### src/rtl/axil_reg_bank.sv
// AXI-Lite register bank: magic/ID word, write-1-to-pulse register, RW control
// registers driven to the role and RO status words sampled from the role.
module axil_reg_bank #(
    parameter int                      DATA_WIDTH = 32,
    parameter int                      ADDR_WIDTH = 12,
    parameter logic [DATA_WIDTH-1:0]   MAGIC_NUM  = 'h0011_4514,
    parameter int                      CTRL_NUM   = 4,
    parameter int                      STAT_NUM   = 4,
    parameter logic [DATA_WIDTH-1:0]   CTRL_RST   = '0
) (
    input  logic                                              sys_clk,
    input  logic                                              perif_rst_n,
    input  logic [ADDR_WIDTH-1:0]                             s_axil_awaddr,
    input  logic                                              s_axil_awvalid,
    output logic                                              s_axil_awready,
    input  logic [DATA_WIDTH-1:0]                             s_axil_wdata,
    input  logic [DATA_WIDTH/8-1:0]                           s_axil_wstrb,
    input  logic                                              s_axil_wvalid,
    output logic                                              s_axil_wready,
    output logic [1:0]                                        s_axil_bresp,
    output logic                                              s_axil_bvalid,
    input  logic                                              s_axil_bready,
    input  logic [ADDR_WIDTH-1:0]                             s_axil_araddr,
    input  logic                                              s_axil_arvalid,
    output logic                                              s_axil_arready,
    output logic [DATA_WIDTH-1:0]                             s_axil_rdata,
    output logic [1:0]                                        s_axil_rresp,
    output logic                                              s_axil_rvalid,
    input  logic                                              s_axil_rready,
    output logic [CTRL_NUM*DATA_WIDTH-1:0]                    ctrl_o,
    output logic [DATA_WIDTH-1:0]                             pulse_o,
    input  logic [((STAT_NUM > 0) ? STAT_NUM : 1)*DATA_WIDTH-1:0] stat_i
);
    localparam int IW = ADDR_WIDTH - 2;
    localparam int NB = DATA_WIDTH / 8;
    localparam logic [IW-1:0] IDX_PULSE = IW'(1);
    localparam logic [IW-1:0] CTRL_LO   = IW'(2);
    localparam logic [IW-1:0] CTRL_HI   = IW'(2 + CTRL_NUM);
    localparam logic [IW-1:0] STAT_HI   = IW'(2 + CTRL_NUM + STAT_NUM);
    localparam logic [1:0] RESP_OKAY   = 2'b00;
    localparam logic [1:0] RESP_SLVERR = 2'b10;
    localparam logic [1:0] RESP_DECERR = 2'b11;

    generate
        if (DATA_WIDTH != 32) begin : g_bad_data_width
            $error("axil_reg_bank: only DATA_WIDTH=32 is supported");
        end
        if (CTRL_NUM < 1 || CTRL_NUM > 64 || STAT_NUM < 0 || STAT_NUM > 64) begin : g_bad_count
            $error("axil_reg_bank: CTRL_NUM must be 1..64 and STAT_NUM 0..64");
        end
    endgenerate

    typedef enum logic {W_IDLE, W_RESP} w_state_t;
    typedef enum logic {R_IDLE, R_DATA} r_state_t;

    w_state_t               w_state_reg, w_state_next;
    r_state_t               r_state_reg, r_state_next;
    logic                   active_reg;
    logic                   aw_held_reg, w_held_reg;
    logic [IW-1:0]          aw_idx_reg;
    logic [DATA_WIDTH-1:0]  wdata_reg;
    logic [NB-1:0]          wstrb_reg;
    logic [1:0]             bresp_reg, rresp_reg;
    logic [DATA_WIDTH-1:0]  pulse_reg, rdata_reg;
    logic [DATA_WIDTH-1:0]  ctrl_reg [CTRL_NUM];

    logic                   aw_hs, w_hs, ar_hs, commit;
    logic [IW-1:0]          wr_idx, rd_idx;
    logic [DATA_WIDTH-1:0]  wr_data, wr_mask, rd_data;
    logic [NB-1:0]          wr_strb;
    logic                   unused_addr_lsbs;

    // Maps a word index to its response code; writes to RO words are SLVERR.
    function automatic logic [1:0] decode_resp(input logic [IW-1:0] idx, input logic is_write);
        logic [1:0] resp;
        resp = RESP_DECERR;
        if (idx == '0)
            resp = is_write ? RESP_SLVERR : RESP_OKAY;
        else if (idx == IDX_PULSE || (idx >= CTRL_LO && idx < CTRL_HI))
            resp = RESP_OKAY;
        else if (idx >= CTRL_HI && idx < STAT_HI)
            resp = is_write ? RESP_SLVERR : RESP_OKAY;
        return resp;
    endfunction

    assign s_axil_awready = active_reg && (w_state_reg == W_IDLE) && !aw_held_reg;
    assign s_axil_wready  = active_reg && (w_state_reg == W_IDLE) && !w_held_reg;
    assign s_axil_bvalid  = (w_state_reg == W_RESP);
    assign s_axil_bresp   = bresp_reg;
    assign s_axil_arready = active_reg && (r_state_reg == R_IDLE);
    assign s_axil_rvalid  = (r_state_reg == R_DATA);
    assign s_axil_rdata   = rdata_reg;
    assign s_axil_rresp   = rresp_reg;
    assign pulse_o        = pulse_reg;

    assign aw_hs = s_axil_awvalid && s_axil_awready;
    assign w_hs  = s_axil_wvalid && s_axil_wready;
    assign ar_hs = s_axil_arvalid && s_axil_arready;

    // The commit uses whichever half arrives this cycle straight off the bus.
    assign wr_idx  = aw_held_reg ? aw_idx_reg : s_axil_awaddr[ADDR_WIDTH-1:2];
    assign wr_data = w_held_reg ? wdata_reg : s_axil_wdata;
    assign wr_strb = w_held_reg ? wstrb_reg : s_axil_wstrb;
    assign rd_idx  = s_axil_araddr[ADDR_WIDTH-1:2];
    assign unused_addr_lsbs = &{1'b0, s_axil_awaddr[1:0], s_axil_araddr[1:0]};

    genvar gi;
    generate
        for (gi = 0; gi < NB; gi++) begin : g_mask
            assign wr_mask[gi*8 +: 8] = {8{wr_strb[gi]}};
        end
        for (gi = 0; gi < CTRL_NUM; gi++) begin : g_ctrl_out
            assign ctrl_o[gi*DATA_WIDTH +: DATA_WIDTH] = ctrl_reg[gi];
        end
    endgenerate

    always_comb begin
        w_state_next = w_state_reg;
        commit       = 1'b0;
        case (w_state_reg)
            W_IDLE: begin
                if ((aw_held_reg || aw_hs) && (w_held_reg || w_hs)) begin
                    commit       = 1'b1;
                    w_state_next = W_RESP;
                end
            end
            W_RESP: begin
                if (s_axil_bready)
                    w_state_next = W_IDLE;
            end
            default: w_state_next = W_IDLE;
        endcase
    end

    always_ff @(posedge sys_clk or negedge perif_rst_n) begin
        if (!perif_rst_n) begin
            active_reg  <= 1'b0;
            w_state_reg <= W_IDLE;
            aw_held_reg <= 1'b0;
            w_held_reg  <= 1'b0;
            aw_idx_reg  <= '0;
            wdata_reg   <= '0;
            wstrb_reg   <= '0;
            bresp_reg   <= RESP_OKAY;
            pulse_reg   <= '0;
        end else begin
            active_reg  <= 1'b1;
            w_state_reg <= w_state_next;
            if (commit) begin
                aw_held_reg <= 1'b0;
                w_held_reg  <= 1'b0;
                bresp_reg   <= decode_resp(wr_idx, 1'b1);
            end else begin
                if (aw_hs) begin
                    aw_held_reg <= 1'b1;
                    aw_idx_reg  <= s_axil_awaddr[ADDR_WIDTH-1:2];
                end
                if (w_hs) begin
                    w_held_reg <= 1'b1;
                    wdata_reg  <= s_axil_wdata;
                    wstrb_reg  <= s_axil_wstrb;
                end
            end
            pulse_reg <= (commit && wr_idx == IDX_PULSE) ? (wr_data & wr_mask) : '0;
        end
    end

    always_ff @(posedge sys_clk or negedge perif_rst_n) begin
        if (!perif_rst_n) begin
            for (int k = 0; k < CTRL_NUM; k++)
                ctrl_reg[k] <= CTRL_RST;
        end else if (commit) begin
            for (int k = 0; k < CTRL_NUM; k++)
                if (wr_idx == IW'(2 + k))
                    ctrl_reg[k] <= (ctrl_reg[k] & ~wr_mask) | (wr_data & wr_mask);
        end
    end

    // Reads see ctrl_reg before any same-edge commit, i.e. the pre-write value.
    always_comb begin
        rd_data = '0;
        if (rd_idx == '0)
            rd_data = MAGIC_NUM;
        for (int k = 0; k < CTRL_NUM; k++)
            if (rd_idx == IW'(2 + k))
                rd_data = ctrl_reg[k];
        for (int k = 0; k < STAT_NUM; k++)
            if (rd_idx == IW'(2 + CTRL_NUM + k))
                rd_data = stat_i[k*DATA_WIDTH +: DATA_WIDTH];
    end

    always_comb begin
        r_state_next = r_state_reg;
        case (r_state_reg)
            R_IDLE:  if (ar_hs) r_state_next = R_DATA;
            R_DATA:  if (s_axil_rready) r_state_next = R_IDLE;
            default: r_state_next = R_IDLE;
        endcase
    end

    always_ff @(posedge sys_clk or negedge perif_rst_n) begin
        if (!perif_rst_n) begin
            r_state_reg <= R_IDLE;
            rdata_reg   <= '0;
            rresp_reg   <= RESP_OKAY;
        end else begin
            r_state_reg <= r_state_next;
            if (ar_hs) begin
                rdata_reg <= rd_data;
                rresp_reg <= decode_resp(rd_idx, 1'b0);
            end
        end
    end
endmodule
### config.mk
export PLATFORM = asap7
export DESIGN_NAME = axil_reg_bank
export DESIGN_NICKNAME = d
export VERILOG_FILES = /design/src/rtl/axil_reg_bank.sv
export SDC_FILE = /design/constraint.sdc
export NUM_CORES = 1
export LEC_CHECK = 0
export BUFFER_PORTS_ARGS = -buffer_cell BUFx3_ASAP7_75t_R
export CORE_MARGIN = 1
export CORE_UTILIZATION = 25
export CORNER = TC
export DETAILED_ROUTE_END_ITERATION = 10
export GPL_TIMING_DRIVEN = 0
export PLACE_DENSITY = 0.52
export SYNTH_ARGS = -nofsm -noshare
export SYNTH_HDL_FRONTEND = slang
export SYNTH_SLANG_ARGS = --single-unit
### constraint.sdc
# times in ps, capacitances in fF
create_clock -name sys_clk -period 515 [get_ports sys_clk]
set_input_delay 103 -clock sys_clk [delete_from_list [all_inputs] [get_ports sys_clk]]
set_output_delay 103 -clock sys_clk [all_outputs]
set_load 10 [all_outputs]
-- After elaboration in Yosys (flattened, before gate mapping)
Cells that the tools add are included.
Widths: inputs -> output; s select.
- order comparisons: 8
- equal/unequal tests: 14
- muxes and demuxes: 30
- bitwise operators: 13
- reduce and logical (&&, ||, !) cells: 29
- operator list (cell ; count):
    $mux 32 ; 10
    $and 32x32->32 ; 5
    $or 32x32->32 ; 4
    $eq 10x3->1 const B ; 6
    $eq 10x2->1 const B ; 4
    $not 32->32 ; 1
    $mux 21 ; 1
    $eq 10x1->1 const B ; 2
    $eq 10x4->1 const B ; 2
    $ge 10x2->1 const B ; 2
    $ge 10x3->1 const B ; 2
    $logic_not 10->1 ; 2
    $lt 10x3->1 const B ; 2
    $lt 10x4->1 const B ; 2
    $logic_and 1x1->1 ; 13
    $reduce_and 2->1 ; 6
    $mux 1 ; 10
    $mux 10 ; 1
    $mux 2 ; 5
    $logic_or 1x1->1 ; 4
    $mux 4 ; 1
    $pmux 1 s2 ; 2
    $reduce_bool 2->1 ; 2
    $not 1->1 ; 3
    $logic_not 1->1 ; 2
- flip-flop bits (word level): 247
- output and inout bits: 201
- word-level logic and storage cells: 110

-- Depth between registers and ports, before layout
Gate-level depths: netlist (run 1).
- word-level depth: 10
- mapped depth: 10
- gate-level depth less buffers: 6

-- Least setup slack after synthesis (run 1)
OpenSTA, ideal clock, no wires.
- path kind: input -> register
- start point: input s_axil_araddr[7]
- end point: register rdata_reg[0], in the netlist s_axil_rdata[0]
- library setup time: 23.8 ps
- data arrival time: 349.1 ps
- data required time: 491.2 ps
- slack: 142.1 ps
- stages on the path: 8
- buffers on the path: 2
- cell sequence: OR4x1 > OR3x1 > NOR3x1 > BUFx2 > BUFx2 > AOI21x1 > AO21x1 > OAI21x1
- longest elaborated chain between the ends: 9
- elaborated cells between the ends (all ways): 16
- those cells by class: eq/ne: 8; mux: 8
- ends and longest elaborated chain (what ; line ; text):
    start, declared ; 23 ; input logic [ADDR_WIDTH-1:0] s_axil_araddr,
    $eq 10x2->1 ; 185 ; if (rd_idx == IW'(2 + k))
    $mux 32 (4 in series) ; 185 ;
    $mux 32 (3 in series) ; 188 ; if (rd_idx == IW'(2 + CTRL_NUM + k))
    $mux 32 * ; 188 ;
    end signal, assigned ; 209 ; rdata_reg <= rd_data;
    end, declared ; 64 ; logic [DATA_WIDTH-1:0] pulse_reg, rdata_reg;
Every way passes the cells marked *; elsewhere a longest branch is shown, timed or not.
A chain may end at the register's enable or synchronous reset.

-- Worst setup path after layout (run 1)
- start point: register w_held_reg
- end point: output s_axil_wready
- longest elaborated chain between the ends: 2
- ends and longest elaborated chain (what ; line ; text):
    start, declared ; 59 ; logic aw_held_reg, w_held_reg;
    start signal, assigned ; 140 ; w_held_reg <= 1'b0;
    start signal, assigned ; 151 ; w_held_reg <= 1'b0;
    start signal, assigned ; 159 ; w_held_reg <= 1'b1;
    $logic_not 1->1 ; 87 ; assign s_axil_wready = active_reg && (w_state_reg == W_IDLE) && !w_held_reg;
    $logic_and 1x1->1 ; 87 ;
    end, declared ; 19 ; output logic s_axil_wready,
Every way passes these cells.

==> results of run 1 <==
[cell type report]
cell class	count	area, µm²
Sequential cell	246	93.3
Clock buffer	22	5.48
Multi-Input combinational cell	840	85.6
Timing Repair Buffer	393	35.5
Tie cell	247	10.8
Fill cell	3901	532
Buffer	101	9.78
Inverter	245	10.7
Tap cell	261	7.61
Clock inverter	7	0.860
[cells in the final DEF, fill, tap and decap left out, drive strengths merged]
cell type,synthesis,layout
AND2,38,38
AND3,7,7
AO221,14,14
AO32,11,11
NAND2,151,151
AND4,13,13
NAND3,1,1
AO211,2,2
BUF,101,516
NOR2,92,92
AO222,11,11
AO22,6,6
NOR3,3,3
AOI22,4,4
OR2,23,23
CKINVDC,0,1
INV,245,251
OR4,27,27
OA22,16,16
AOI211,1,1
OA222,14,14
AO21,123,123
OA21,176,176
AOI221,7,7
OAI22,4,4
OR3,21,21
OAI21,29,29
AOI21,16,16
OR5,19,19
OA211,10,10
DFFASRHQN,246,246
AND5,1,1
TIEHI,1,247
[metrics by stage]
stage | worst slack [ps] | utilization | hold slack [ps] | total power (µW) | cell area, µm²
after detailed placement | 53.9 | 0.320 | 58.7 | 1280 | 253
after global placement | 54.8 | 0.318 | 57.7 | 1270 | 252
after CTS | 112 | 0.328 | 15.9 | 1730 | 260
after floorplan | 142 | - | 55.2 | 1100 | 210
after global routing | 104 | 0.328 | 14.5 | 1770 | 260
final | 115 | 0.328 | 18.0 | 1720 | 260
[worst register-to-register path: stages, from the launching register on]
cell and delay, ps:
DFFASRHQNx1_ASAP7_75t_R 61, BUFx6f_ASAP7_75t_R 26, OA21x2_ASAP7_75t_R 25, AO221x1_ASAP7_75t_R 35
AO211x2_ASAP7_75t_R 37, BUFx6f_ASAP7_75t_R 29, OR5x1_ASAP7_75t_R 58, BUFx6f_ASAP7_75t_R 34
BUFx12f_ASAP7_75t_R 25, NAND2x1_ASAP7_75t_R 13, OA21x2_ASAP7_75t_R 23
[power by group]
part	internal [µW]	switching [µW]	total, µW
sequential	587	64.2	651
clock	228	221	449
combinational	232	387	620
[kinds of logic (layout without fill, tap and decap cells)]
| logic type | count (synthesis) | in the layout |
|---|---|---|
| AND/OR/NAND/NOR | 396 | 396 |
| other | 1 | 247 |
| AO/OA/AOI/OAI | 444 | 444 |
| buffers and inverters | 346 | 768 |
| flip-flops | 246 | 246 |
[per-layer routing]
metal | vias to the layer above | GRT usage | routed length (µm)
M1 | 5827 | - | -
M2 | 9748 | 0.226 | 3010
M3 | 1235 | 0.190 | 3560
M4 | 279 | 0.0342 | 756
M5 | 0 | 0.0281 | 378
M6 | 0 | 0 | 0
M7 | - | 0 | 0
[worst paths after layout]
check                      cells past startpoint  slack (ps)             start          endpoint
max                                            4         115        w_held_reg     s_axil_wready
min                                            1          18       perif_rst_n     aw_idx_reg[5]
max reg2reg                                   10         127       aw_held_reg        ctrl_o[78]
min reg2reg                                    1          59  s_axil_rdata[28]  s_axil_rdata[28]
max in group asynchronous                      3         340       perif_rst_n  s_axil_rdata[29]
min in group sys_clk                           2          24     s_axil_rready     s_axil_rvalid
==> results_dict.tcl, run 1 <==
set metrics [dict create \
    report.final.slew_viol_count 0 \
    die-area_um2 914 \
    maxClockFrequency_ghz 2.50 \
    cts_resized 0 \
    syn_to_final_growth_pct 30.2 \
    synth_top_area_frac 0.468 \
    post_route_cells_drive_above_1_share 0.390 \
    grt_first_pass_wirelength_um 10600 \
    synth_compound_gate_area_share 0.247 \
    highest_fanout_seen_on_the_critical_path 10 \
    hold_class "input pin to async pin" \
    syn_avg_cell_area_um2 0.139 \
    crit_arrival_ps 297 \
    dominantRegCellSynth "DFFASRHQNx1_ASAP7_75t_R" \
    timing.final.crit_share 0.778 \
    clk-insertion-delay-late_ps 88 \
    wl_um 7710 \
    fin_tns_setup_ps 0 \
    p_per_area_nw_per_um2 6620 \
    cts_buffers 17 \
    detailroute.via_count 17089 \
    critPathLaunchType "register" \
    synth_comb_area_leader "compound AO/OA/AOI/OAI gates" \
    place.detailed.instances 2333 \
    ys_seq_area_frac 0.468 \
    route.detailed.wl_per_inst_um 3.26 \
    die_x_um 30.2 \
    worstPathRequired_ps 412 \
    vias_per_cell 7.23 \
    drt_first_iter_violations 343 \
    largest_reg_flops 128 \
    post_cts.repair.setup_buffers 0 \
    critPathTopFamily "buffers and inverters" \
    worstPathCellList "BUFx2, AND3x1, BUFx2, BUFx3" \
    detailed_place_hpwl_um 6300 \
    critPathMostFrequentCell "BUFx2_ASAP7_75t_R" \
    ys_seq_elements 246 \
    finalWorstPathRequiredPeriod_ps 400 \
    ctsHtreeMaxLevel 1 \
    cts.path.max_buffers 3 \
    finished_layout_cells 2362 \
    route.antenna.remaining_nets 0 \
    critical-path-max-stage-delay_ps 78 \
    synthesis.yosys.warnings 1 \
    critical_path.slowest_cell "DFFASRHQNx1_ASAP7_75t_R" \
    cts.root.buffer_cell "BUFx8_ASAP7_75t_R" \
    count_of_final_hold_check_violations 0 \
    max_cap_viol_count 0 \
    slew_headroom 0.290 \
    total_leakage_power_uw 0.243 \
    cts_tree "done" \
    synth-xor-area-share 0 \
    syn_area_um2 199 \
    worstSetupPathType "register to output port" \
    antenna-diode-count 0 \
    timing_worst_slew_pin_value_ps 227 \
    place_congestion 0.595 \
    core_area_um2 792 \
    portBuffers 390 \
    post_synth_main_area_contributors "DFFASRHQNx1_ASAP7_75t_R, OA21x2_ASAP7_75t_R, NAND2x1_ASAP7_75t_R, AO21x1_ASAP7_75t_R, INVx1_ASAP7_75t_R" \
    start_util 0.252 \
    detailedRoute.firstPassIterationCount 4 \
    fin_skew_ps 9.10 \
    synth_cell_types 40 \
    endpoint_kind "output port" \
    outcome "complete, no violations" \
    grt-ovfl-total 0 \
    placement_rows 104 \
    synth.top_cells.by_count "DFFASRHQNx1_ASAP7_75t_R, INVx1_ASAP7_75t_R, OA21x2_ASAP7_75t_R" \
    grt_pass1_vias 14936 \
    max_vdd_drop_v 0.00243 \
    finalSetupViolCount 0 \
    clk_transition_reported_paths_ps 20 \
    cts_hold_buf 0 \
    netlist.top_cell.by_area "DFFASRHQNx1_ASAP7_75t_R" \
    synthAdderAreaFrac 0 \
    async_flop_share 1.00 \
    syn_inst 1433 \
    grt_setup_unrepaired "no" \
    synth_most_common_cell "DFFASRHQNx1_ASAP7_75t_R" \
    critical_path.n_buffers_inverters 3 \
    post-route-drc-count 0 \
    number_of_nets_in_the_finished_design 2286 \
    boundaryPins 396 \
    grtUsageTotal 0.0977 \
    clock_sinks 246 \
    post_synth_and_or_nand_nor_area_fraction 0.182 \
    pin_count_of_the_biggest_net_entering_global_routing 87 \
    dieHeight_um 30.2 \
]
Power figures use the tool's default switching activity.
==> inputs of run 2 (changes only) <==
Clock period 515 ps to 385 ps, I/O delays scaled along.
==> results_dict.tcl, run 2 (same netlist as run 1, synthesis figures left out) <==
set metrics [dict create \
    post-route-drc-count 0 \
    antenna-diode-count 0 \
    final_core_utilization 0.330 \
    register_area_um2 93.3 \
    detailedRoute.firstPassIterationCount 4 \
    highest_fanout_seen_on_the_critical_path 10 \
    area_of_the_multi_input_gates_um2 85.8 \
    detailed_place_hpwl_um 6300 \
    vias_per_cell 7.20 \
    ctsHtreeMaxLevel 1 \
    die_x_um 30.2 \
    dieHeight_um 30.2 \
    post_route_cells_drive_above_1_share 0.396 \
    critPathLaunch "w_held_reg" \
    clk_transition_reported_paths_ps 20 \
    timing.final.crit_share 0.982 \
    critPathLaunchType "register" \
    finalWorstPathRequiredPeriod_ps 378 \
    max_cap_viol_count 0 \
    crit_arrival_ps 444 \
    final_common_cell "BUFx3_ASAP7_75t_R" \
    syn_to_final_growth_pct 31.1 \
    fin_skew_ps 9.31 \
    outcome "complete, no violations" \
    critPathTopFamily "compound AO/OA/AOI/OAI gates" \
    pin_count_of_the_biggest_net_entering_global_routing 87 \
    finalSetupViolCount 0 \
    worstHoldStart "s_axil_awaddr[7]" \
    m2_wire_length_um 3020 \
    start_util 0.252 \
    layout_common_cells "BUFx3_ASAP7_75t_R, TIEHIx1_ASAP7_75t_R, DFFASRHQNx1_ASAP7_75t_R, INVx1_ASAP7_75t_R, OA21x2_ASAP7_75t_R" \
    place_congestion 0.595 \
    die-area_um2 914 \
    core_area_um2 792 \
    wl_um 7730 \
    grt_pass1_vias 14948 \
    hold_class "input pin to register" \
    largest_reg_flops 128 \
    critical_path.n_buffers_inverters 3 \
    cts_buffers 17 \
    dr_wl_m3_um 3570 \
    hold-worst-slack_ps 7.21 \
    route.antenna.remaining_nets 0 \
    timing_worst_slew_pin_value_ps 216 \
    count_of_final_hold_check_violations 0 \
    slew_headroom 0.324 \
    clock_sinks 246 \
    route.detailed.wl_per_inst_um 3.25 \
    report.final.slew_viol_count 0 \
    cts.path.max_buffers 3 \
    max_vdd_drop_v 0.00326 \
    critical-path-max-stage-delay_ps 80 \
    endpoint_kind "register" \
    total_leakage_power_uw 0.247 \
    grt_setup_unrepaired "yes" \
    fin_total_pwr_uw 2300 \
    cts_tree "done" \
    clk-insertion-delay-late_ps 88 \
    boundaryPins 396 \
    grt_first_pass_wirelength_um 10600 \
    worstPathRequired_ps 450 \
    reg2reg_from "w_held_reg" \
    grtUsageTotal 0.0977 \
    detailroute.via_count 17139 \
    grt-ovfl-total 0 \
    m4WireLength_um 755 \
    cts.root.buffer_cell "BUFx8_ASAP7_75t_R" \
    worstPathCellList "OA21x2, AO221x1, AO211x2, BUFx6f, OR5x1, BUFx6f, BUFx12f, NAND2x2, OA21x2" \
    maxClockFrequency_ghz 2.64 \
    drt_first_iter_violations 351 \
    worstSetupPathType "register to register" \
    portBuffers 390 \
    placement_rows 104 \
    critical_path.slowest_cell "DFFASRHQNx1_ASAP7_75t_R" \
    number_of_nets_in_the_finished_design 2303 \
    p_per_area_nw_per_um2 8820 \
    layout.filler_cells 3911 \
    reg2reg_setup_slack_ps 7 \
]
-- run 2: cell count changes in the layout (fill, tap and decap cells not counted) --
cell	previous run	this run
BUFx3_ASAP7_75t_R	405	414
NAND2x1_ASAP7_75t_R	151	149
BUFx2_ASAP7_75t_R	67	70
BUFx4f_ASAP7_75t_R	4	3
AO21x2_ASAP7_75t_R	1	2
NAND2x2_ASAP7_75t_R	0	2
BUFx6f_ASAP7_75t_R	12	17
-- run 2: timing repair --
action,in CTS,in global routing
setup buffers,0,14
endpoints found under the setup margin,0,13
endpoints found under the hold margin,29,0
hold buffers,3,0
resized for setup,0,10
-- run 2: layout make-up --
cell class / instances / area share
repair buffers: 410 / 0.142
tie cells: 247 / 0.0413
clock buffers: 22 / 0.0210
multi-input cells: 841 / 0.328
well taps: 261 / 0.0291
inverters: 245 / 0.0410
clock inverters: 7 / 0.00329
flip-flops and latches: 246 / 0.357
plain buffers: 100 / 0.0379
-- run 2: final timing paths --
path	endpoint	cells past startpoint
worst max-delay path	ctrl_o[78]	9
worst min-delay path	aw_idx_reg[5]	2
worst max register to register	ctrl_o[78]	9
worst min register to register	s_axil_bresp[0]	1
max in group asynchronous	s_axil_rdata[29]	4
min in group asynchronous	aw_idx_reg[5]	2
-- run 2: worst register-to-register path: cells and delay by family (launching register included) --
family / cells / stage delay (ps)
AND/OR/NAND/NOR: 2 / 74
flip-flops: 1 / 80
buffers and inverters: 3 / 79
AO/OA/AOI/OAI: 4 / 123
-- run 2: through the flow --
step	setup slack [ps]	cells	TNS (ps)	instance area, µm²
floorplan	38.1	1679	0	210
global placement	-49.2	2330	-3087	252
detailed placement	-50.1	2333	-727	253
CTS	4.54	2365	0	260
global route	-1.14	2379	-1.54	261
finish	6.77	2379	0	261
-- run 2: where the power goes --
group | internal (µW) | switching [µW] | total [µW]
Clock | 305 | 295 | 601
Sequential | 785 | 85.9 | 871
Combinational | 313 | 520 | 833
Total | 1400 | 901 | 2300
-- run 2: metal layers --
metal | up-vias | part of all wire | GRT usage
M5 | 0 | 0.049 | 0.0281
M3 | 1197 | 0.46 | 0.190
M1 | 5863 | - | -
M2 | 9791 | 0.39 | 0.226
M4 | 288 | 0.098 | 0.0342
M6 | 0 | 0 | 0
M7 | - | 0 | 0
